This run uses the ASAP7 PDK with modified .lib files. The gates' delay, capacitance and power values were changed, so the results differ from those of the original ASAP7. The other PDK files (.lef, .gds, wire RC) are unchanged.

## src/rtl/bids22_settle.sv

```systemverilog
// Settlement stage for the X/Y/Z auction: snapshots bids at round end, resolves a single
// highest eligible bid, debits the winner and holds the result under a roundOver/res_ack handshake.
module bids22_settle #(
    parameter int unsigned BID_W = 16,
    parameter int unsigned BAL_W = 32
) (
    input  logic             clk,
    input  logic             reset_n,
    input  logic             round_end,
    input  logic [BID_W-1:0] X_curr,
    input  logic [BID_W-1:0] Y_curr,
    input  logic [BID_W-1:0] Z_curr,
    input  logic             X_valid,
    input  logic             Y_valid,
    input  logic             Z_valid,
    input  logic [BAL_W-1:0] X_funds,
    input  logic [BAL_W-1:0] Y_funds,
    input  logic [BAL_W-1:0] Z_funds,
    input  logic             res_ack,
    output logic             X_win,
    output logic             Y_win,
    output logic             Z_win,
    output logic [BAL_W-1:0] X_balance,
    output logic [BAL_W-1:0] Y_balance,
    output logic [BAL_W-1:0] Z_balance,
    output logic [BAL_W-1:0] maxBid,
    output logic             roundOver,
    output logic [1:0]       err,
    output logic             busy
);

    typedef enum logic [2:0] {
        StIdle,
        StCapture,
        StCompare,
        StSettle,
        StReport
    } state_e;

    state_e state_q, state_d;

    logic [BID_W-1:0] curr_in [3];
    logic [BAL_W-1:0] funds_in [3];
    logic [2:0]       valid_in;

    logic [BID_W-1:0] bid_q [3];
    logic [BAL_W-1:0] fund_q [3];
    logic [2:0]       vld_q;
    logic [2:0]       elig_q;
    logic [2:0]       win1h_q;
    logic [BID_W-1:0] max_q;
    logic             tie_q;
    logic             none_q;
    // ovr_q applies to the round in flight; ovr_pend_q holds a round_end seen in REPORT
    logic             ovr_q;
    logic             ovr_pend_q;

    logic [2:0]       win_q;
    logic [BAL_W-1:0] bal_q [3];
    logic [BAL_W-1:0] max_bid_q;
    logic [1:0]       err_q;

    logic [2:0]       elig_d;
    logic [BID_W-1:0] max_d;
    logic             any_d;
    logic [2:0]       hit_d;
    logic [1:0]       cnt_d;

    assign curr_in[0]  = X_curr;
    assign curr_in[1]  = Y_curr;
    assign curr_in[2]  = Z_curr;
    assign funds_in[0] = X_funds;
    assign funds_in[1] = Y_funds;
    assign funds_in[2] = Z_funds;
    assign valid_in    = {Z_valid, Y_valid, X_valid};

    always_ff @(posedge clk or negedge reset_n) begin
        if (!reset_n) begin
            state_q <= StIdle;
        end else begin
            state_q <= state_d;
        end
    end

    always_comb begin
        state_d = state_q;
        case (state_q)
            StIdle:    if (round_end) state_d = StCapture;
            StCapture: state_d = StCompare;
            StCompare: state_d = StSettle;
            StSettle:  state_d = StReport;
            StReport:  if (res_ack) state_d = StIdle;
            default:   state_d = StIdle;
        endcase
    end

    always_comb begin
        elig_d = '0;
        for (int i = 0; i < 3; i++) begin
            elig_d[i] = vld_q[i] && (BAL_W'(bid_q[i]) <= fund_q[i]);
        end
    end

    always_comb begin
        max_d = '0;
        any_d = 1'b0;
        hit_d = '0;
        cnt_d = '0;
        for (int i = 0; i < 3; i++) begin
            if (elig_q[i] && (!any_d || bid_q[i] > max_d)) begin
                max_d = bid_q[i];
                any_d = 1'b1;
            end
        end
        for (int i = 0; i < 3; i++) begin
            if (elig_q[i] && bid_q[i] == max_d) begin
                hit_d[i] = 1'b1;
                cnt_d    = cnt_d + 2'd1;
            end
        end
    end

    always_ff @(posedge clk or negedge reset_n) begin
        if (!reset_n) begin
            for (int i = 0; i < 3; i++) begin
                bid_q[i]  <= '0;
                fund_q[i] <= '0;
                bal_q[i]  <= '0;
            end
            vld_q      <= '0;
            elig_q     <= '0;
            win1h_q    <= '0;
            max_q      <= '0;
            tie_q      <= 1'b0;
            none_q     <= 1'b0;
            ovr_q      <= 1'b0;
            ovr_pend_q <= 1'b0;
            win_q      <= '0;
            max_bid_q  <= '0;
            err_q      <= '0;
        end else begin
            case (state_q)
                StIdle: begin
                    if (round_end) begin
                        for (int i = 0; i < 3; i++) begin
                            bid_q[i]  <= curr_in[i];
                            fund_q[i] <= funds_in[i];
                        end
                        vld_q      <= valid_in;
                        win_q      <= '0;
                        err_q      <= '0;
                        ovr_q      <= ovr_pend_q;
                        ovr_pend_q <= 1'b0;
                    end
                end
                StCapture: begin
                    elig_q <= elig_d;
                    if (round_end) ovr_q <= 1'b1;
                end
                StCompare: begin
                    max_q   <= max_d;
                    win1h_q <= (cnt_d == 2'd1) ? hit_d : 3'b000;
                    tie_q   <= (cnt_d >= 2'd2);
                    none_q  <= !any_d;
                    if (round_end) ovr_q <= 1'b1;
                end
                StSettle: begin
                    for (int i = 0; i < 3; i++) begin
                        bal_q[i] <= win1h_q[i] ? (fund_q[i] - BAL_W'(max_q)) : fund_q[i];
                    end
                    win_q     <= win1h_q;
                    max_bid_q <= (|win1h_q) ? BAL_W'(max_q) : '0;
                    if (ovr_q || round_end) begin
                        err_q <= 2'b11;
                    end else if (none_q) begin
                        err_q <= 2'b10;
                    end else if (tie_q) begin
                        err_q <= 2'b01;
                    end else begin
                        err_q <= 2'b00;
                    end
                end
                StReport: begin
                    if (round_end) ovr_pend_q <= 1'b1;
                end
                default: ;
            endcase
        end
    end

    assign X_win     = win_q[0];
    assign Y_win     = win_q[1];
    assign Z_win     = win_q[2];
    assign X_balance = bal_q[0];
    assign Y_balance = bal_q[1];
    assign Z_balance = bal_q[2];
    assign maxBid    = max_bid_q;
    assign err       = err_q;
    assign roundOver = (state_q == StReport);
    assign busy      = (state_q != StIdle);

endmodule

```

## config.mk

```make
export PLATFORM = asap7
export DESIGN_NAME = bids22_settle
export DESIGN_NICKNAME = d
export VERILOG_FILES = /design/src/rtl/bids22_settle.sv
export SDC_FILE = /design/constraint.sdc
export NUM_CORES = 1
export LEC_CHECK = 0
export BUFFER_PORTS_ARGS = -buffer_cell BUFx4_ASAP7_75t_R
export CAP_MARGIN = 20
export CELL_PAD_IN_SITES_DETAIL_PLACEMENT = 1
export CELL_PAD_IN_SITES_GLOBAL_PLACEMENT = 1
export CORE_ASPECT_RATIO = 1.4
export CORE_MARGIN = 1.5
export CORE_UTILIZATION = 40
export CORNER = TC
export CTS_BUF_LIST = BUFx2_ASAP7_75t_R BUFx4_ASAP7_75t_R BUFx8_ASAP7_75t_R
export DETAILED_ROUTE_END_ITERATION = 6
export GPL_TIMING_DRIVEN = 1
export PLACE_DENSITY = 0.74
export SLEW_MARGIN = 0
export SYNTH_ARGS = -nofsm -noshare
export SYNTH_HDL_FRONTEND = slang
export SYNTH_SLANG_ARGS = --single-unit
export TC_NLDM_LIB_FILES = /design/modified/asap7sc7p5t_AO_RVT_TT_nldm_211120.lib /design/modified/asap7sc7p5t_INVBUF_RVT_TT_nldm_220122.lib /design/modified/asap7sc7p5t_OA_RVT_TT_nldm_211120.lib /design/modified/asap7sc7p5t_SIMPLE_RVT_TT_nldm_211120.lib /design/modified/asap7sc7p5t_SEQ_RVT_TT_nldm_220123.lib
```

## constraint.sdc

```tcl
# times in ps, capacitances in fF
create_clock -name clk -period 1171 [get_ports clk]
set_clock_uncertainty 20 [all_clocks]
set_input_delay 234.2 -clock clk [delete_from_list [all_inputs] [get_ports clk]]
set_output_delay 234.2 -clock clk [all_outputs]
set_load 3 [all_outputs]
```

## asap7_excerpts/config.mk

```make
# Some lines of asap7/config.mk
# A value set with ?= is a default, which the design's own settings replace.
export DONT_USE_CELLS          = *x1p*_ASAP7* *xp*_ASAP7*
export DONT_USE_CELLS          += SDF* ICG*
export PLACE_DENSITY ?= 0.60
export MIN_ROUTING_LAYER       ?= M2
export MIN_CLK_ROUTING_LAYER   ?= M4
export MAX_ROUTING_LAYER       ?= M7
```

## asap7_excerpts/tech.lef

```lef
# Some lines of asap7/lef/asap7_tech_1x_201209.lef
LAYER M2
  TYPE ROUTING ;
  DIRECTION HORIZONTAL ;
  WIDTH 0.018 ;
  PITCH 0.045 0.036 ;
END M2
LAYER M3
  TYPE ROUTING ;
  DIRECTION VERTICAL ;
  PITCH 0.036 ;
  WIDTH 0.018 ;
END M3
LAYER M4
  TYPE ROUTING ;
  DIRECTION HORIZONTAL ;
  PITCH 0.048 ;
  WIDTH 0.024 ;
END M4
LAYER M5
  TYPE ROUTING ;
  DIRECTION VERTICAL ;
  PITCH 0.048 ;
  WIDTH 0.024 ;
END M5
LAYER M6
  TYPE ROUTING ;
  DIRECTION HORIZONTAL ;
  PITCH 0.064 ;
  WIDTH 0.032 ;
END M6
LAYER M7
  TYPE ROUTING ;
  DIRECTION VERTICAL ;
  PITCH 0.064 ;
  WIDTH 0.032 ;
  TYPE ROUTING ;
  DIRECTION VERTICAL ;
END M7
# Some lines of asap7/lef/asap7sc7p5t_28_R_1x_220121a.lef
SITE asap7sc7p5t
  CLASS CORE ;
  SIZE 0.054 BY 0.270 ;
END asap7sc7p5t
```

## asap7_excerpts/setRC.tcl

```tcl
# Some lines of asap7/setRC.tcl
# kohm/um and fF/um, for estimates until the routed wires are extracted.
set_layer_rc -layer M2 -resistance 4.62311E-02 -capacitance 1.84542E-01
set_layer_rc -layer M3 -resistance 3.63251E-02 -capacitance 1.53955E-01
set_layer_rc -layer M4 -resistance 2.03083E-02 -capacitance 1.89434E-01
set_layer_rc -layer M5 -resistance 1.93005E-02 -capacitance 1.71593E-01
set_layer_rc -layer M6 -resistance 1.18619E-02 -capacitance 1.76146E-01
set_layer_rc -layer M7 -resistance 1.25311E-02 -capacitance 1.47030E-01
set_wire_rc -signal -resistance 3.23151E-02 -capacitance 1.73323E-01
set_wire_rc -clock -resistance 5.13971E-02 -capacitance 1.44549E-01
```

## asap7_excerpts/modified/cells.lib

```liberty
/* modified .lib (not the original values) */
/* Excerpt of the modified library that the flow read. Cells: for some kinds of gate, the type with
   the most total area after synthesis (run 1). Some cells of the worst setup path after synthesis
   (run 1) are included. Some of that path's arcs have their delay table, with only the index points
   near the path's slews and loads. Where several tables fit an arc's edges, the slowest sets its
   delay; tables that set no delay on this path are left out. Further tables are examples, with
   their first few index points only. Units and nominal conditions, the same in each file, are given
   once. Other cells, attributes and tables are omitted. */
/* /design/modified/asap7sc7p5t_AO_RVT_TT_nldm_211120.lib (modified) */
library (asap7sc7p5t_AO_RVT_TT_nldm_211120) {
  delay_model : table_lookup;
  capacitive_load_unit (1,ff);
  leakage_power_unit : "1pW";
  time_unit : "1ps";
  voltage_unit : "1V";
  nom_voltage : 0.7;
  lu_table_template (delay_template_7x7_x1) {
    variable_1 : input_net_transition;
    variable_2 : total_output_net_capacitance;
  }
  power_lut_template (power_template_7x7_x1) {
    variable_1 : input_transition_time;
    variable_2 : total_output_net_capacitance;
  }
  cell (AO21x1_ASAP7_75t_R) {
    area : 0.08748;
    leakage_power () {
      value : 128.613;
    }
    pin (Y) {
      direction : output;
      function : "(A1 * A2) + (B)";
      internal_power () {
        related_pin : "B";
        when : "(!A1 * !A2)";
        rise_power (power_template_7x7_x1) {
          index_1 ("5, 10");
          index_2 ("0.72, 1.44, 2.88");
          values ( \
            "0.0929862, 0.0967159, 0.0997694", \
            "0.089159, 0.092678, 0.0958438" \
          );
        }
      }
    }
    pin (A1) {
      direction : input;
      capacitance : 0.500422;
    }
    pin (A2) {
      direction : input;
      capacitance : 0.513018;
    }
    pin (B) {
      direction : input;
      capacitance : 0.513663;
    }
  }
  cell (AO32x1_ASAP7_75t_R) {
    area : 0.11664;
    pin (Y) {
      direction : output;
      function : "(A1 * A2 * A3) + (B1 * B2)";
      timing () {
        related_pin : "A1";
        timing_sense : positive_unate;
        timing_type : combinational;
        when : "(A2 * A3 * B1 * !B2)";
        cell_rise (delay_template_7x7_x1) {
          index_1 ("20, 40, 80");
          index_2 ("0.72, 1.44");
          values ( \
            "31.0338, 35.3848", \
            "36.9459, 41.3808", \
            "44.8912, 49.3512" \
          );
        }
      }
    }
    pin (A1) {
      direction : input;
      capacitance : 0.452159;
    }
    pin (A2) {
      direction : input;
      capacitance : 0.375185;
    }
    pin (A3) {
      direction : input;
      capacitance : 0.418794;
    }
    pin (B1) {
      direction : input;
      capacitance : 0.398746;
    }
    pin (B2) {
      direction : input;
      capacitance : 0.36102;
    }
  }
}
/* /design/modified/asap7sc7p5t_INVBUF_RVT_TT_nldm_220122.lib (modified) */
library (asap7sc7p5t_INVBUF_RVT_TT_nldm_211120) {
  lu_table_template (delay_template_7x7_x1) {
    variable_1 : input_net_transition;
    variable_2 : total_output_net_capacitance;
  }
  cell (BUFx2_ASAP7_75t_R) {
    area : 0.0729;
    leakage_power () {
      value : 110.505;
    }
    pin (Y) {
      direction : output;
      function : "A";
    }
    pin (A) {
      direction : input;
      capacitance : 0.667849;
    }
  }
  cell (BUFx3_ASAP7_75t_R) {
    area : 0.08748;
    pin (Y) {
      direction : output;
      function : "A";
      timing () {
        related_pin : "A";
        timing_sense : positive_unate;
        timing_type : combinational;
        cell_rise (delay_template_7x7_x1) {
          index_1 ("5, 10, 20");
          index_2 ("1.44, 2.88, 5.76, 11.52, 23.04");
          values ( \
            "21.4703, 24.8402, 30.75, 41.7763, 63.2978", \
            "23.9512, 27.3043, 33.2105, 44.2492, 65.7553", \
            "28.559, 31.8788, 37.7454, 48.6657, 70.1796" \
          );
        }
      }
    }
    pin (A) {
      direction : input;
      capacitance : 0.786987;
    }
  }
  cell (INVx1_ASAP7_75t_R) {
    area : 0.04374;
    leakage_power () {
      value : 48.6009;
    }
    pin (Y) {
      direction : output;
      function : "!A";
      timing () {
        related_pin : "A";
        timing_sense : negative_unate;
        timing_type : combinational;
        cell_rise (delay_template_7x7_x1) {
          index_1 ("5, 10, 20");
          index_2 ("0.72, 1.44");
          values ( \
            "6.49272, 9.25077", \
            "8.1774, 10.9189", \
            "10.8976, 14.3525" \
          );
        }
      }
    }
    pin (A) {
      direction : input;
      capacitance : 0.725316;
    }
  }
}
/* /design/modified/asap7sc7p5t_OA_RVT_TT_nldm_211120.lib (modified) */
library (asap7sc7p5t_OA_RVT_TT_nldm_211120) {
  lu_table_template (delay_template_7x7_x1) {
    variable_1 : input_net_transition;
    variable_2 : total_output_net_capacitance;
  }
  cell (OA21x2_ASAP7_75t_R) {
    area : 0.10206;
    leakage_power () {
      value : 197.382;
    }
    pin (Y) {
      direction : output;
      function : "(A1 * B) + (A2 * B)";
    }
    pin (A1) {
      direction : input;
      capacitance : 0.515856;
    }
    pin (A2) {
      direction : input;
      capacitance : 0.543949;
    }
    pin (B) {
      direction : input;
      capacitance : 0.532568;
    }
  }
  cell (OAI21x1_ASAP7_75t_R) {
    area : 0.11664;
    pin (Y) {
      direction : output;
      function : "(!A1 * !A2) + (!B)";
      timing () {
        related_pin : "A1";
        timing_sense : negative_unate;
        timing_type : combinational;
        cell_rise (delay_template_7x7_x1) {
          index_1 ("20, 40");
          index_2 ("0.72, 1.44, 2.88");
          values ( \
            "14.6953, 17.6625, 23.2596", \
            "19.1032, 23.0197, 29.6862" \
          );
        }
      }
    }
    pin (A1) {
      direction : input;
      capacitance : 1.03453;
    }
    pin (A2) {
      direction : input;
      capacitance : 0.885822;
    }
    pin (B) {
      direction : input;
      capacitance : 1.16314;
    }
  }
}
/* /design/modified/asap7sc7p5t_SIMPLE_RVT_TT_nldm_211120.lib (modified) */
library (asap7sc7p5t_SIMPLE_RVT_TT_nldm_211120) {
  lu_table_template (delay_template_7x7_x1) {
    variable_1 : input_net_transition;
    variable_2 : total_output_net_capacitance;
  }
  power_lut_template (power_template_7x7_x1) {
    variable_1 : input_transition_time;
    variable_2 : total_output_net_capacitance;
  }
  cell (AND2x2_ASAP7_75t_R) {
    area : 0.08748;
    leakage_power () {
      value : 97.3609;
    }
    pin (Y) {
      direction : output;
      function : "(A * B)";
    }
    pin (A) {
      direction : input;
      capacitance : 0.507492;
    }
    pin (B) {
      direction : input;
      capacitance : 0.552638;
    }
  }
  cell (AND5x1_ASAP7_75t_R) {
    area : 0.11664;
    pin (Y) {
      direction : output;
      function : "(A * B * C * D * E)";
      timing () {
        related_pin : "C";
        timing_sense : positive_unate;
        timing_type : combinational;
        cell_rise (delay_template_7x7_x1) {
          index_1 ("10, 20, 40");
          index_2 ("5.76, 11.52");
          values ( \
            "92.631, 128.882", \
            "95.6204, 131.865", \
            "101.173, 137.452" \
          );
        }
      }
    }
    pin (A) {
      direction : input;
      capacitance : 0.541227;
    }
    pin (B) {
      direction : input;
      capacitance : 0.491045;
    }
    pin (C) {
      direction : input;
      capacitance : 0.490071;
    }
    pin (D) {
      direction : input;
      capacitance : 0.491582;
    }
    pin (E) {
      direction : input;
      capacitance : 0.530275;
    }
  }
  cell (MAJx2_ASAP7_75t_R) {
    area : 0.13122;
    leakage_power () {
      value : 222.204;
    }
    pin (Y) {
      direction : output;
      function : "(A * B) + (A * C) + (B * C)";
      timing () {
        related_pin : "A";
        timing_sense : positive_unate;
        timing_type : combinational;
        cell_rise (delay_template_7x7_x1) {
          index_1 ("5, 10");
          index_2 ("1.44, 2.88");
          values ( \
            "17.8813, 21.0543", \
            "19.0985, 22.2652" \
          );
        }
      }
    }
    pin (A) {
      direction : input;
      capacitance : 0.543832;
    }
    pin (B) {
      direction : input;
      capacitance : 1.02622;
    }
    pin (C) {
      direction : input;
      capacitance : 0.872699;
    }
  }
  cell (NAND2x1_ASAP7_75t_R) {
    area : 0.08748;
    leakage_power () {
      value : 82.112;
    }
    pin (Y) {
      direction : output;
      function : "(!A) + (!B)";
      timing () {
        related_pin : "A";
        timing_sense : negative_unate;
        timing_type : combinational;
        cell_rise (delay_template_7x7_x1) {
          index_1 ("5, 10, 20");
          index_2 ("0.72, 1.44");
          values ( \
            "12.245, 15.7427", \
            "14.2691, 17.8817", \
            "18.5858, 22.1303" \
          );
        }
      }
    }
    pin (A) {
      direction : input;
      capacitance : 0.871361;
    }
    pin (B) {
      direction : input;
      capacitance : 0.871491;
    }
  }
  cell (NOR2x1_ASAP7_75t_R) {
    area : 0.08748;
    leakage_power () {
      value : 49.2377;
    }
    pin (Y) {
      direction : output;
      function : "(!A * !B)";
      timing () {
        related_pin : "A";
        timing_sense : negative_unate;
        timing_type : combinational;
        cell_rise (delay_template_7x7_x1) {
          index_1 ("5, 10");
          index_2 ("0.72, 1.44, 2.88");
          values ( \
            "10.1608, 13.2324, 19.2834", \
            "11.8069, 14.9027, 20.9853" \
          );
        }
      }
    }
    pin (A) {
      direction : input;
      capacitance : 0.961306;
    }
    pin (B) {
      direction : input;
      capacitance : 0.976493;
    }
  }
  cell (OR3x1_ASAP7_75t_R) {
    area : 0.08748;
    leakage_power () {
      value : 69.1505;
    }
    pin (Y) {
      direction : output;
      function : "(A) + (B) + (C)";
    }
    pin (A) {
      direction : input;
      capacitance : 0.668405;
    }
    pin (B) {
      direction : input;
      capacitance : 0.62496;
    }
    pin (C) {
      direction : input;
      capacitance : 0.625283;
    }
  }
  cell (OR4x1_ASAP7_75t_R) {
    area : 0.10206;
    pin (Y) {
      direction : output;
      function : "(A) + (B) + (C) + (D)";
      timing () {
        related_pin : "A";
        timing_sense : positive_unate;
        timing_type : combinational;
        cell_fall (delay_template_7x7_x1) {
          index_1 ("20, 40");
          index_2 ("1.44, 2.88, 5.76");
          values ( \
            "49.0812, 57.3775, 71.2955", \
            "56.2678, 64.4993, 78.4282" \
          );
        }
      }
    }
    pin (A) {
      direction : input;
      capacitance : 0.673678;
    }
    pin (B) {
      direction : input;
      capacitance : 0.623596;
    }
    pin (C) {
      direction : input;
      capacitance : 0.618988;
    }
    pin (D) {
      direction : input;
      capacitance : 0.640972;
    }
  }
  cell (TIEHIx1_ASAP7_75t_R) {
    area : 0.04374;
    leakage_power () {
      value : 0.938211;
    }
    pin (H) {
      direction : output;
      function : "1";
    }
  }
  cell (XNOR2x2_ASAP7_75t_R) {
    area : 0.16038;
    leakage_power () {
      value : 175.037;
    }
    pin (Y) {
      direction : output;
      function : "(A * B) + (!A * !B)";
      internal_power () {
        related_pin : "B";
        when : "!A";
        rise_power (power_template_7x7_x1) {
          index_1 ("5, 10, 20");
          index_2 ("1.44, 2.88, 5.76");
          values ( \
            "0.33299, 0.33832, 0.343557", \
            "0.330298, 0.335407, 0.340452", \
            "0.326333, 0.331442, 0.336775" \
          );
        }
      }
    }
    pin (A) {
      direction : input;
      capacitance : 0.904569;
    }
    pin (B) {
      direction : input;
      capacitance : 0.874524;
    }
  }
  cell (XOR2x2_ASAP7_75t_R) {
    area : 0.16038;
    pin (Y) {
      direction : output;
      function : "(A * !B) + (!A * B)";
      timing () {
        related_pin : "A";
        timing_sense : positive_unate;
        timing_type : combinational;
        when : "!B";
        cell_fall (delay_template_7x7_x1) {
          index_1 ("40, 80");
          index_2 ("1.44, 2.88");
          values ( \
            "45.8657, 50.3119", \
            "58.1625, 62.8246" \
          );
        }
      }
    }
    pin (A) {
      direction : input;
      capacitance : 0.856378;
    }
    pin (B) {
      direction : input;
      capacitance : 0.903989;
    }
  }
}
/* /design/modified/asap7sc7p5t_SEQ_RVT_TT_nldm_220123.lib (modified) */
library (asap7sc7p5t_SEQ_RVT_TT_nldm_220123) {
  lu_table_template (delay_template_7x7) {
    variable_1 : input_net_transition;
    variable_2 : total_output_net_capacitance;
  }
  power_lut_template (passive_power_template_7x1) {
    variable_1 : input_transition_time;
  }
  cell (DFFASRHQNx1_ASAP7_75t_R) {
    area : 0.37908;
    leakage_power () {
      value : 308.754;
    }
    pin (QN) {
      direction : output;
      function : "IQN";
      timing () {
        related_pin : "CLK";
        timing_sense : non_unate;
        timing_type : rising_edge;
        cell_fall (delay_template_7x7) {
          index_1 ("5, 10");
          index_2 ("2.88, 5.76, 11.52");
          values ( \
            "91.4139, 109.678, 139.074", \
            "93.7657, 112.029, 141.432" \
          );
        }
      }
    }
    pin (CLK) {
      direction : input;
      capacitance : 0.513818;
      internal_power () {
        when : "(!D * !RESETN * !SETN * !QN)";
        rise_power (passive_power_template_7x1) {
          index_1 ("5, 10, 20");
          values ( \
            "0.226962, 0.224492, 0.220344" \
          );
        }
      }
    }
    pin (D) {
      direction : input;
      capacitance : 0.623464;
    }
    pin (RESETN) {
      direction : input;
      capacitance : 0.821167;
    }
    pin (SETN) {
      direction : input;
      capacitance : 1.19819;
    }
    ff (IQN,IQNN) {
      clear : "!SETN";
      clocked_on : "CLK";
      next_state : "!D";
      preset : "!RESETN";
    }
  }
}
```

Results with the modified .lib:
---- Word level (Yosys, flattened, before mapping) ----
Cells that the tools add are included.
word-level totals
  register bits after elaboration ......... 309
  ROM bits ................................ 0
  memories kept ........................... 0
  bits in writable memories ............... 0
  bits in latches ......................... 0
  output and inout port bits .............. 135
operators by class
  add/sub/neg operators ................... 5
  divide/modulo/power cells ............... 0
  shifts and indexed selects .............. 0
  reductions and logical operators ........ 26
  equal/unequal tests ..................... 12
  bitwise logic cells ..................... 0
  $lt $le $gt $ge ......................... 6
  multiply operators ...................... 0
  mux-type cells .......................... 32
operators with widths
  cell                                                  count
  less-or-equal comparator 16 x 32 -> 1 bit             3
  two-way mux 32 bit                                    3
  subtractor 32 x 16 -> 32 bit                          3
  two-way mux 16 bit                                    4
  equality test 16 bit                                  3
  > comparator 16 bit                                   2
  case mux 3 bit (5 select lines)                       1
  two-way mux 3 bit                                     4
  two-way mux 1 bit                                     11
  two-way mux 2 bit                                     5
  logical AND 1 bit                                     8
  equality test 3 x 2 -> 1 bit (second input constant)  2
  != test 2 bit (second input constant)                 3
  case mux 3 bit (2 select lines)                       1
  AND reduction 2 bit                                   3
  AND reduction 3 bit                                   2
  nonzero test 2 bit                                    3
  adder 2 x 1 -> 2 bit (second input constant)          2
  case mux 1 bit (2 select lines)                       2
  case mux 2 bit (2 select lines)                       1
  equality test 3 x 1 -> 1 bit (second input constant)  1
  equality test 3 bit (second input constant)           1
  zero test 1 bit                                       3
  zero test 3 bit                                       1
  other kinds (7)                                       9

---- Longest topological paths before layout ----
Gate-level depths: netlist (run 1).
  depth in word-level cells ............... 18
  depth in mapped cells ................... 24
  depth with buffers taken out ............ 22

---- Worst setup path after synthesis (run 1) ----
OpenSTA, ideal clock, no wires.
  path kind ............................... flip-flop to flip-flop
  from .................................... register bid_q[29] (netlist bit)
  to ...................................... register win1h_q[0]
  data arrival time ....................... 994.1 ps
  stages on the path, launching flop included .. 21
  data required time ...................... 1125.3 ps
  path slack .............................. 131.2 ps
  cell sequence ........................... DFFASRHQNx1 -> XOR2x2 -> OR4x1 -> AO33x2 -> OR4x1 -> OAI21x1 -> AO31x2 -> BUFx6f -> OR3x1 -> AND4x1 -> AND5x1 -> AND4x1 -> AO31x2 -> AO21x2 -> BUFx3 -> AO21x1 -> AND5x1 -> AND5x1 -> AND4x1 -> AO32x1 -> BUFx3
between the ends
  cells in the longest elaborated chain, start to end .. 17
  elaborated cells between the ends (all ways) .. 24
RTL lines
  what                                                            line  text
  start: declaration                                              46    logic [BID_W-1:0] bid_q [3];
  start signal: indexed assignment                                146   bid_q[i] <= curr_in[i];
  > comparator 16 bit                                             110   if (elig_q[i] && (!any_d || bid_q[i] > max_d)) begin
  logical OR 1 bit                                                110
  logical AND 1 bit                                               110
  two-way mux 16 bit / two-way mux 1 bit (equally long branches)  110
  > comparator 16 bit / zero test 1 bit (equally long branches)   110
  logical OR 1 bit                                                110
  logical AND 1 bit                                               110
  two-way mux 16 bit                                              110
  equality test 16 bit                                            116   if (elig_q[i] && bid_q[i] == max_d) begin
  logical AND 1 bit                                               116
  two-way mux 1 bit                                               116
  adder 2 x 1 -> 2 bit                                            118   cnt_d = cnt_d + 2'd1;
  two-way mux 2 bit                                               116
  adder 2 x 1 -> 2 bit                                            118
  two-way mux 2 bit                                               116
  equality test 2 x 1 -> 1 bit                                    162   win1h_q <= (cnt_d == 2'd1) ? hit_d : 3'b000;
  two-way mux 3 bit *                                             162
  end signal: assignment                                          162
  end: declaration                                                50    logic [2:0] win1h_q;
Mark *: on every way between the ends. The rest lies on a longest branch, timed or not.
A chain may end at the register's enable or synchronous reset.

---- Worst setup path in the final report (run 1) ----
  from .................................... register bid_q[29] (netlist bit)
  to ...................................... register tie_q
between the ends
  cells in the longest elaborated chain, start to end .. 16
  elaborated cells between the ends (all ways) .. 22
RTL lines
  what                                                            line  text
  > comparator 16 bit                                             110
  logical OR 1 bit                                                110
  logical AND 1 bit                                               110
  two-way mux 16 bit / two-way mux 1 bit (equally long branches)  110
  > comparator 16 bit / zero test 1 bit (equally long branches)   110
  logical OR 1 bit                                                110
  logical AND 1 bit                                               110
  two-way mux 16 bit                                              110
  equality test 16 bit                                            116
  logical AND 1 bit                                               116
  two-way mux 1 bit                                               116
  adder 2 x 1 -> 2 bit                                            118
  two-way mux 2 bit                                               116
  adder 2 x 1 -> 2 bit                                            118
  two-way mux 2 bit *                                             116
  >= comparator 2 bit *                                           163   tie_q <= (cnt_d >= 2'd2);
  end signal: assignment                                          163
  end: declaration                                                52    logic tie_q;
Marks and branches as above.

---- The excerpt's cells in the synthesized netlist (run 1) ----
cells by type
  cell type                      count  total area (µm²)
  DFFASRHQNx1                    293    111.070
  AO21x1                         316    27.644
  XNOR2x2                        155    24.859
  NOR2x1                         186    16.271
  AND2x2                         172    15.047
  MAJx2                          95     12.466
  INVx1                          259    11.329
  BUFx2                          114    8.311
  NAND2x1                        72     6.299
  OR3x1                          54     4.724
  OA21x2                         41     4.184
  XOR2x2                         26     4.170
  OAI21x1                        24     2.799
  AND5x1                         19     2.216
  OR4x1                          17     1.735
  BUFx3                          10     0.875
  AO32x1                         2      0.233
  TIEHIx1                        1      0.044
  types not in the excerpt (28)  271    33.971
  all cells                      2127   288.247

---- Slew, load and delay along the worst setup path after synthesis (run 1) ----
OpenSTA, ideal clock, no wires.
start of the path
  path kind ............................... flip-flop to flip-flop
  clock arrival at the launching flip-flop .. 0.0 ps
arcs
  cell type    pins       edge in and out  input transition (ps)  output load (fF)  arc delay (ps)
  DFFASRHQNx1  CLK to QN  rise to fall     0.0                    5.69              106.9
  XOR2x2       A to Y     fall to fall     76.1                   0.64              54.4
  OR4x1        D to Y     fall to fall     13.7                   1.48              53.7
  AO33x2       B2 to Y    fall to fall     24.6                   2.79              56.8
  OR4x1        A to Y     fall to fall     23.4                   3.10              59.6
  OAI21x1      A1 to Y    fall to rise     38.0                   0.82              19.2
  AO31x2       B to Y     rise to rise     21.8                   2.96              38.0
  BUFx6f       A to Y     rise to rise     22.9                   5.84              32.1
  OR3x1        C to Y     rise to rise     18.4                   1.47              27.5
  AND4x1       D to Y     rise to rise     21.8                   0.53              48.0
  AND5x1       E to Y     rise to rise     20.1                   1.45              70.2
  AND4x1       B to Y     rise to rise     35.2                   1.43              59.6
  AO31x2       A2 to Y    rise to rise     32.8                   1.96              33.0
  AO21x2       B to Y     rise to rise     19.2                   2.06              25.3
  BUFx3        A to Y     rise to rise     17.7                   5.87              36.9
  AO21x1       B to Y     rise to rise     29.9                   0.53              22.9
  AND5x1       E to Y     rise to rise     11.3                   0.49              62.0
  AND5x1       C to Y     rise to rise     22.8                   1.11              67.2
  AND4x1       A to Y     rise to rise     30.9                   1.68              59.0
  AO32x1       A1 to Y    rise to rise     35.7                   0.79              36.1
  BUFx3        A to Y     rise to rise     17.7                   0.62              25.6
end of the path
  data arrival time ....................... 994.1 ps
  data required time ...................... 1125.3 ps
  path slack .............................. 131.2 ps

Results with the modified .lib:
==> impl_metrics.py, run 1 <==
metrics = {
    "critical_path": {
        "cp.required_ps": 1261,
        "critPathSlowestCell": "DFFASRHQNx1",
        "critPathTopFamily": "simple AND/OR/NAND/NOR gates",
        "timing.critical_path.arrival_ps": 1237,
        "worstSetupStartpointType": "register",
        "cpPeakStageDelay_ps": 130,
        "crit_fanout": 32,
        "crit_type": "register to register",
        "path_cells": "XOR2x2 > OR4x1 > AO33x2 > OR4x1 > OAI21x1 > AO31x2 > OR3x1 > AND4x1 > AND5x1 > AND4x1 > AO31x2 > AO21x2 > AO211x2 > AND5x1 > AND5x1 > AND4x1 > OA21x2 > OA31x2",
        "path_buf_inv": 0,
        "critPathCaptureType": "register",
    },
    "clock_network": {
        "root_buffer": "BUFx8",
        "cts_setup_buffers": 0,
        "cts_tree": "done",
        "cts_buffer_depth": 3,
        "cts_buffers": 31,
        "cts.sinks": 293,
        "clkTransAtPathRegs_ps": 25,
        "cts.hold.buffers_added": 0,
        "post_cts_resize_count": 0,
        "insertion_delay_ps": 139,
        "ctsHtreeMaxLevel": 1,
    },
    "die": {
        "die_w_um": 25.69,
        "start_util": 0.4033,
        "fp-row-count": 117,
        "core-area_um2": 714.8,
        "ioPinCount": 286,
        "dieArea_um2": 892.9,
        "die_y_um": 34.76,
    },
    "placement": {
        "gp_congestion": 0.6331,
        "io_buffers": 269,
        "place_hpwl_mm": 6.775,
    },
    "synthesis": {
        "synth-seq-area-share": 0.3853,
        "synthesis.area_um2": 288.2,
        "synth_most_common_cell": "AO21x1",
        "ys_warn_count": 1,
        "yosysTopAreaCellShare": 0.3853,
        "async_flop_share": 1.000,
        "ys_top_cells_by_count": "AO21x1, DFFASRHQNx1, INVx1, NOR2x1, AND2x2",
        "ys_ff_latch": 293,
        "synthCells": 2127,
        "yosys.area.top_type": "DFFASRHQNx1",
        "synth_flop_cell": "DFFASRHQNx1",
        "syn_avg_cell_area_um2": 0.1355,
        "ys_types": 46,
        "ys_top_cells_by_area": "DFFASRHQNx1, AO21x1, XNOR2x2",
    },
    "route": {
        "dr_total_vias": 21600,
        "drt-pass1-iter-count": 4,
        "drt-initial-drc-count": 489,
        "wirelength_mm": 8.657,
        "ant_nets": 0,
        "viasPerCell": 7.424,
        "post_drt_wl_per_cell_um": 2.976,
        "drc": 0,
    },
    "global_route": {
        "top_usage_layer": "M3",
        "grt_remaining_overflow": 0,
        "grt_use_m2": 0.2327,
        "grt_usage": 0.1134,
        "grt_use_m4": 0.02780,
        "grt_max_degree": 128,
        "grt_pass1_wl_mm": 12.53,
        "use_m3": 0.2470,
        "first_global_vias": 20160,
    },
    "cells_and_area": {
        "drive_above_1_share": 0.3507,
        "syn2layout_area_growth_pct": 17.75,
        "n_antenna_cell": 0,
        "fin_nets": 2813,
    },
    "sta": {
        "setup_tns_ps": 0,
        "hold_violations": 0,
        "setup_violations": 0,
        "whs_ps": 49.36,
        "min_period_over_period": 0.9801,
        "rsz0062_at_grt": "no",
        "fin_crit_ps": 1148,
        "finalMaxSlewViolations": 0,
        "tightest_slew_ps": 258.4,
        "slew_headroom": 0.1924,
        "clock.fmax_ghz": 0.8713,
    },
    "pwr": {
        "comb_power_share": 0.632,
        "power_w": 0.002304,
        "power.share.clock": 0.101,
        "leakage_nw": 211.1,
        "p_sw_w": 0.001113,
        "switching_share": 0.4832,
        "ir_drop_mv": 1.689,
        "p_per_area_mw_per_mm2": 6789,
        "pwr-share-seq": 0.267,
        "internal_power_w": 0.001191,
    },
    "outcome": {
        "status": "finished, final reports clean",
    },
    "worst_hold_path": {
        "holdCritPathClass": "register to register",
    },
    "flow_run": {
        "max_cap_violations": 0,
    },
}
through the flow:
stage	worst slack, ps	util	cell area (um2)	std cells
global route	9.250	0.4749	339.4	2909
finish	23.25	0.4749	339.4	2909
CTS	31.69	0.4737	338.5	2907
floorplan	131.2	-	301.7	2434
global placement	59.40	0.4627	330.7	2855
detailed placement	43.48	0.4627	330.7	2855
placed cells by master (no fill, tap or decap), types with 39 or more instances in the layout:
master       Yosys  routed
DFFASRHQNx1    293     293
NAND2x1         72      72
OA21x2          41      41
AO21x1         316     316
AND3x1          55      55
MAJx2           95      95
TIEHIx1          1     293
BUFx4            0     268
XNOR2x2        155     155
INVx1          259     259
BUFx3           10      40
NOR2x1         186     186
BUFx8            0      39
OR3x1           54      54
AND2x2         172     172
cell type report:
class,count,area (um2)
fillers,4709,375.3
multi-input cells,1443,155.7
flip-flops and latches,293,111.1
repair buffers,319,33.13
tie cells,309,13.52
inverters,259,11.33
clock buffers,49,7.552
well taps,234,6.823
clock inverters,3,0.2770
per-layer routing:
metal  share of wire  wire length [um]
M2              0.34              2953
M3              0.51              4412
M4             0.086               746
M5             0.062               538
M6           0.00023                 2
M7           0.00058                 5
final timing paths:
| path | endpoint | cells past startpoint | slack (ps) | startpoint |
|---|---|---|---|---|
| setup / recovery | tie_q$_DFFE_PN0P_ | 18 | 23 | bid_q[29]$_DFFE_PN0P_ |
| hold / removal | maxBid[1]$_DFFE_PN0P_ | 1 | 49 | max_q[1]$_DFFE_PN0P_ |
| setup reg to reg | tie_q$_DFFE_PN0P_ | 18 | 23 | bid_q[29]$_DFFE_PN0P_ |
| hold reg to reg | maxBid[1]$_DFFE_PN0P_ | 1 | 49 | max_q[1]$_DFFE_PN0P_ |
| max in group asynchronous | Y_balance[29]$_DFFE_PN0P_ | 4 | 772 | reset_n |
| min in group asynchronous | fund_q[21]$_DFFE_PN0P_ | 1 | 62 | reset_n |
sequential cells by signal, indices dropped and copies added, names as in the netlist, 16 cells and up:
name       count
fund_q        96
bid_q         48
X_balance     32
Y_balance     32
Z_balance     32
maxBid        16
max_q         16
cell families (layout without fill, tap and decap cells):
group	count (synthesis)	count (layout)	share of synthesized area
buffers and inverters	389	630	0.07410
adders and majority gates	101	101	0.04750
and+or+nand+nor	647	647	0.2045
AOI/OAI and AO/OA	512	512	0.1863
other	2	309	0.0003035
xor gates and xnor gates	183	183	0.1019
DFF	293	293	0.3853
power groups by stage:
stage / Sequential, W / Combinational [W] / Clock (W)
after floorplan: 0.000547 / 0.00121 / 0
after global placement: 0.000617 / 0.00142 / 0
after detailed placement: 0.000621 / 0.00145 / 0
after CTS: 0.000614 / 0.00145 / 0.000237
after global routing: 0.000626 / 0.00152 / 0.000246
final: 0.000615 / 0.00146 / 0.000233
No activity file was read; power rests on OpenSTA's default activity.
==> inputs of run 2 (changes only) <==
--- a/config.mk
+++ b/config.mk
@@ -7,8 +7,6 @@
 export LEC_CHECK = 0
 export BUFFER_PORTS_ARGS = -buffer_cell BUFx4_ASAP7_75t_R
 export CAP_MARGIN = 20
-export CELL_PAD_IN_SITES_DETAIL_PLACEMENT = 1
-export CELL_PAD_IN_SITES_GLOBAL_PLACEMENT = 1
 export CORE_ASPECT_RATIO = 1.4
 export CORE_MARGIN = 1.5
 export CORE_UTILIZATION = 40
@@ -16,7 +14,7 @@
 export CTS_BUF_LIST = BUFx2_ASAP7_75t_R BUFx4_ASAP7_75t_R BUFx8_ASAP7_75t_R
 export DETAILED_ROUTE_END_ITERATION = 6
 export GPL_TIMING_DRIVEN = 1
-export PLACE_DENSITY = 0.74
+export PLACE_DENSITY = 0.62
 export SLEW_MARGIN = 0
 export SYNTH_ARGS = -nofsm -noshare
 export SYNTH_HDL_FRONTEND = slang
Results with the modified .lib:
==> run 2 against run 1 <==
Effect of this change:
- die area unchanged
- worst hold slack got worse by 0.91 ps
- core utilization shrank 0.10 points
- via count fell by 0.15%
- combinational power barely moved
- global-route usage fell by 0.54 points
- cell area fell by 0.21%
- first-iteration DRC count shrank 24%
- critical path depth is 2 higher
==> impl_metrics.py, run 2 (same netlist as run 1, synthesis figures left out) <==
metrics = {
    "sta": {
        "fin_crit_ps": 1155,
        "hold_violations": 0,
        "clock.fmax_ghz": 0.8658,
        "setup_violations": 0,
        "slew_headroom": 0.1796,
        "tightest_slew_ps": 262.5,
        "rsz0062_at_grt": "no",
        "setup_tns_ps": 0,
        "min_period_over_period": 0.9864,
        "finalMaxSlewViolations": 0,
    },
    "route": {
        "wirelength_mm": 8.270,
        "post_drt_wl_per_cell_um": 2.844,
        "drc": 0,
        "drt-initial-drc-count": 373,
        "drt-pass1-iter-count": 5,
        "ant_nets": 0,
        "viasPerCell": 7.415,
        "dr_total_vias": 21560,
    },
    "critical_path": {
        "cpPeakStageDelay_ps": 90,
        "startpoint": "elig_q[0]$_DFFE_PN0P_",
        "timing.rr.start": "elig_q[0]$_DFFE_PN0P_",
        "crit_fanout": 35,
        "crit_top_cell": "AND5x1",
        "cp.required_ps": 1262,
        "critPathSlowestCell": "DFFASRHQNx1",
        "timing.critical_path.arrival_ps": 1246,
        "crit_type": "register to register",
        "path_cells": "BUFx6f > BUFx3 > OR2x2 > AO221x1 > OR3x1 > AND5x1 > OA31x2 > BUFx3 > AO221x1 > AND2x2 > OR4x1 > OR4x1 > OAI21x1 > OA21x2 > OR3x1 > AND5x1 > AND5x1 > AND4x1 > OA21x2 > OA31x2",
        "worstSetupStartpointType": "register",
        "critPathCaptureType": "register",
    },
    "clock_network": {
        "cts_setup_buffers": 0,
        "clkTransAtPathRegs_ps": 28,
        "ctsHtreeMaxLevel": 1,
        "cts.sinks": 293,
        "cts.hold.buffers_added": 0,
        "cts_buffer_depth": 3,
        "post_cts_resize_count": 0,
        "insertion_delay_ps": 140,
        "root_buffer": "BUFx8",
        "cts_buffers": 31,
        "cts_tree": "done",
    },
    "cells_and_area": {
        "fin_nets": 2807,
        "drive_above_1_share": 0.3504,
        "final_common_cell": "AO21x1",
        "largest_reg_flops": 96,
        "n_antenna_cell": 0,
        "top_register": "fund_q",
        "largestRegisters": "fund_q: 96 flops, bid_q: 48 flops",
        "post-route-util": 0.4739,
        "layout.cells.most_common_list": "AO21x1, DFFASRHQNx1, TIEHIx1, BUFx4, INVx1",
        "fillers": 3774,
        "syn2layout_area_growth_pct": 17.50,
    },
    "pwr": {
        "p_per_area_mw_per_mm2": 6788,
        "ir_drop_mv": 1.840,
        "leakage_nw": 209.7,
    },
    "placement": {
        "place_hpwl_mm": 6.409,
        "gp_congestion": 0.6541,
        "io_buffers": 269,
    },
    "flow_run": {
        "max_cap_violations": 0,
    },
    "die": {
        "die_y_um": 34.76,
        "die_w_um": 25.69,
        "fp-row-count": 117,
        "start_util": 0.4033,
        "ioPinCount": 286,
        "dieArea_um2": 892.9,
        "core-area_um2": 714.8,
    },
    "outcome": {
        "status": "finished, final reports clean",
    },
    "global_route": {
        "grt_max_degree": 114,
        "grt_usage": 0.1079,
        "grt_remaining_overflow": 0,
        "first_global_vias": 19580,
        "grt_pass1_wl_mm": 11.97,
    },
    "worst_hold_path": {
        "holdCritPathClass": "register to register",
        "min_from": "max_q[1]$_DFFE_PN0P_",
    },
}
run 2: changes by cell type in the layout (fill, tap and decap cells not counted), sizes merged:
cell     change
CKINVDC      +1
BUF          -6
INV          +4
run 2: cell type report:
cell class | instances | area [um2] | share of cell area
multi-input cells | 1443 | 155.7 | 0.4598
flip-flops and latches | 293 | 111.1 | 0.3279
repair buffers | 313 | 31.96 | 0.09436
tie cells | 309 | 13.52 | 0.03991
inverters | 259 | 11.33 | 0.03345
clock buffers | 49 | 7.450 | 0.02200
well taps | 234 | 6.823 | 0.02015
clock inverters | 8 | 0.8165 | 0.002411
run 2: worst max-delay path, delay by kind of cell (launching register included):
family	cells	cell delay [ps]
simple gates	10	510
compound gates	7	292
buf+inv	3	189
flops	1	90
run 2: final timing paths:
path / end / depth (start not counted) / slack, ps
max in group asynchronous: fund_q[44]$_DFFE_PN0P_ / 2 / 822
worst max register to register: tie_q$_DFFE_PN0P_ / 20 / 16
worst min register to register: maxBid[1]$_DFFE_PN0P_ / 1 / 48
worst max-delay path: tie_q$_DFFE_PN0P_ / 20 / 16
worst min-delay path: maxBid[1]$_DFFE_PN0P_ / 1 / 48
min in group asynchronous: Z_balance[21]$_DFFE_PN0P_ / 1 / 76
run 2: per-layer routing:
metal,wire length [um],global-route usage
M7,0,0
M6,0,0
M5,481,0.03892
M4,769,0.02972
M3,4143,0.2331
M2,2876,0.2237
run 2: stage by stage:
step	power, W	instance area, um2	instances	worst slack [ps]	hold slack, ps
finish	0.002299	338.7	2908	15.95	48.46
global placement	0.002037	330.4	2851	63.93	56.14
global route	0.002385	338.7	2908	8.036	48.28
CTS	0.002292	338.7	2908	39.01	48.73
detailed placement	0.002055	330.4	2851	50.28	55.72
floorplan	0.001756	301.7	2434	131.2	53.24
run 2: report_power, final:
group | internal, W | switching, W | total [W]
clock network | 0.000117 | 0.000120 | 0.000236
registers | 0.000406 | 0.000203 | 0.000609
logic | 0.000666 | 0.000788 | 0.00145
total | 0.00119 | 0.00111 | 0.00230
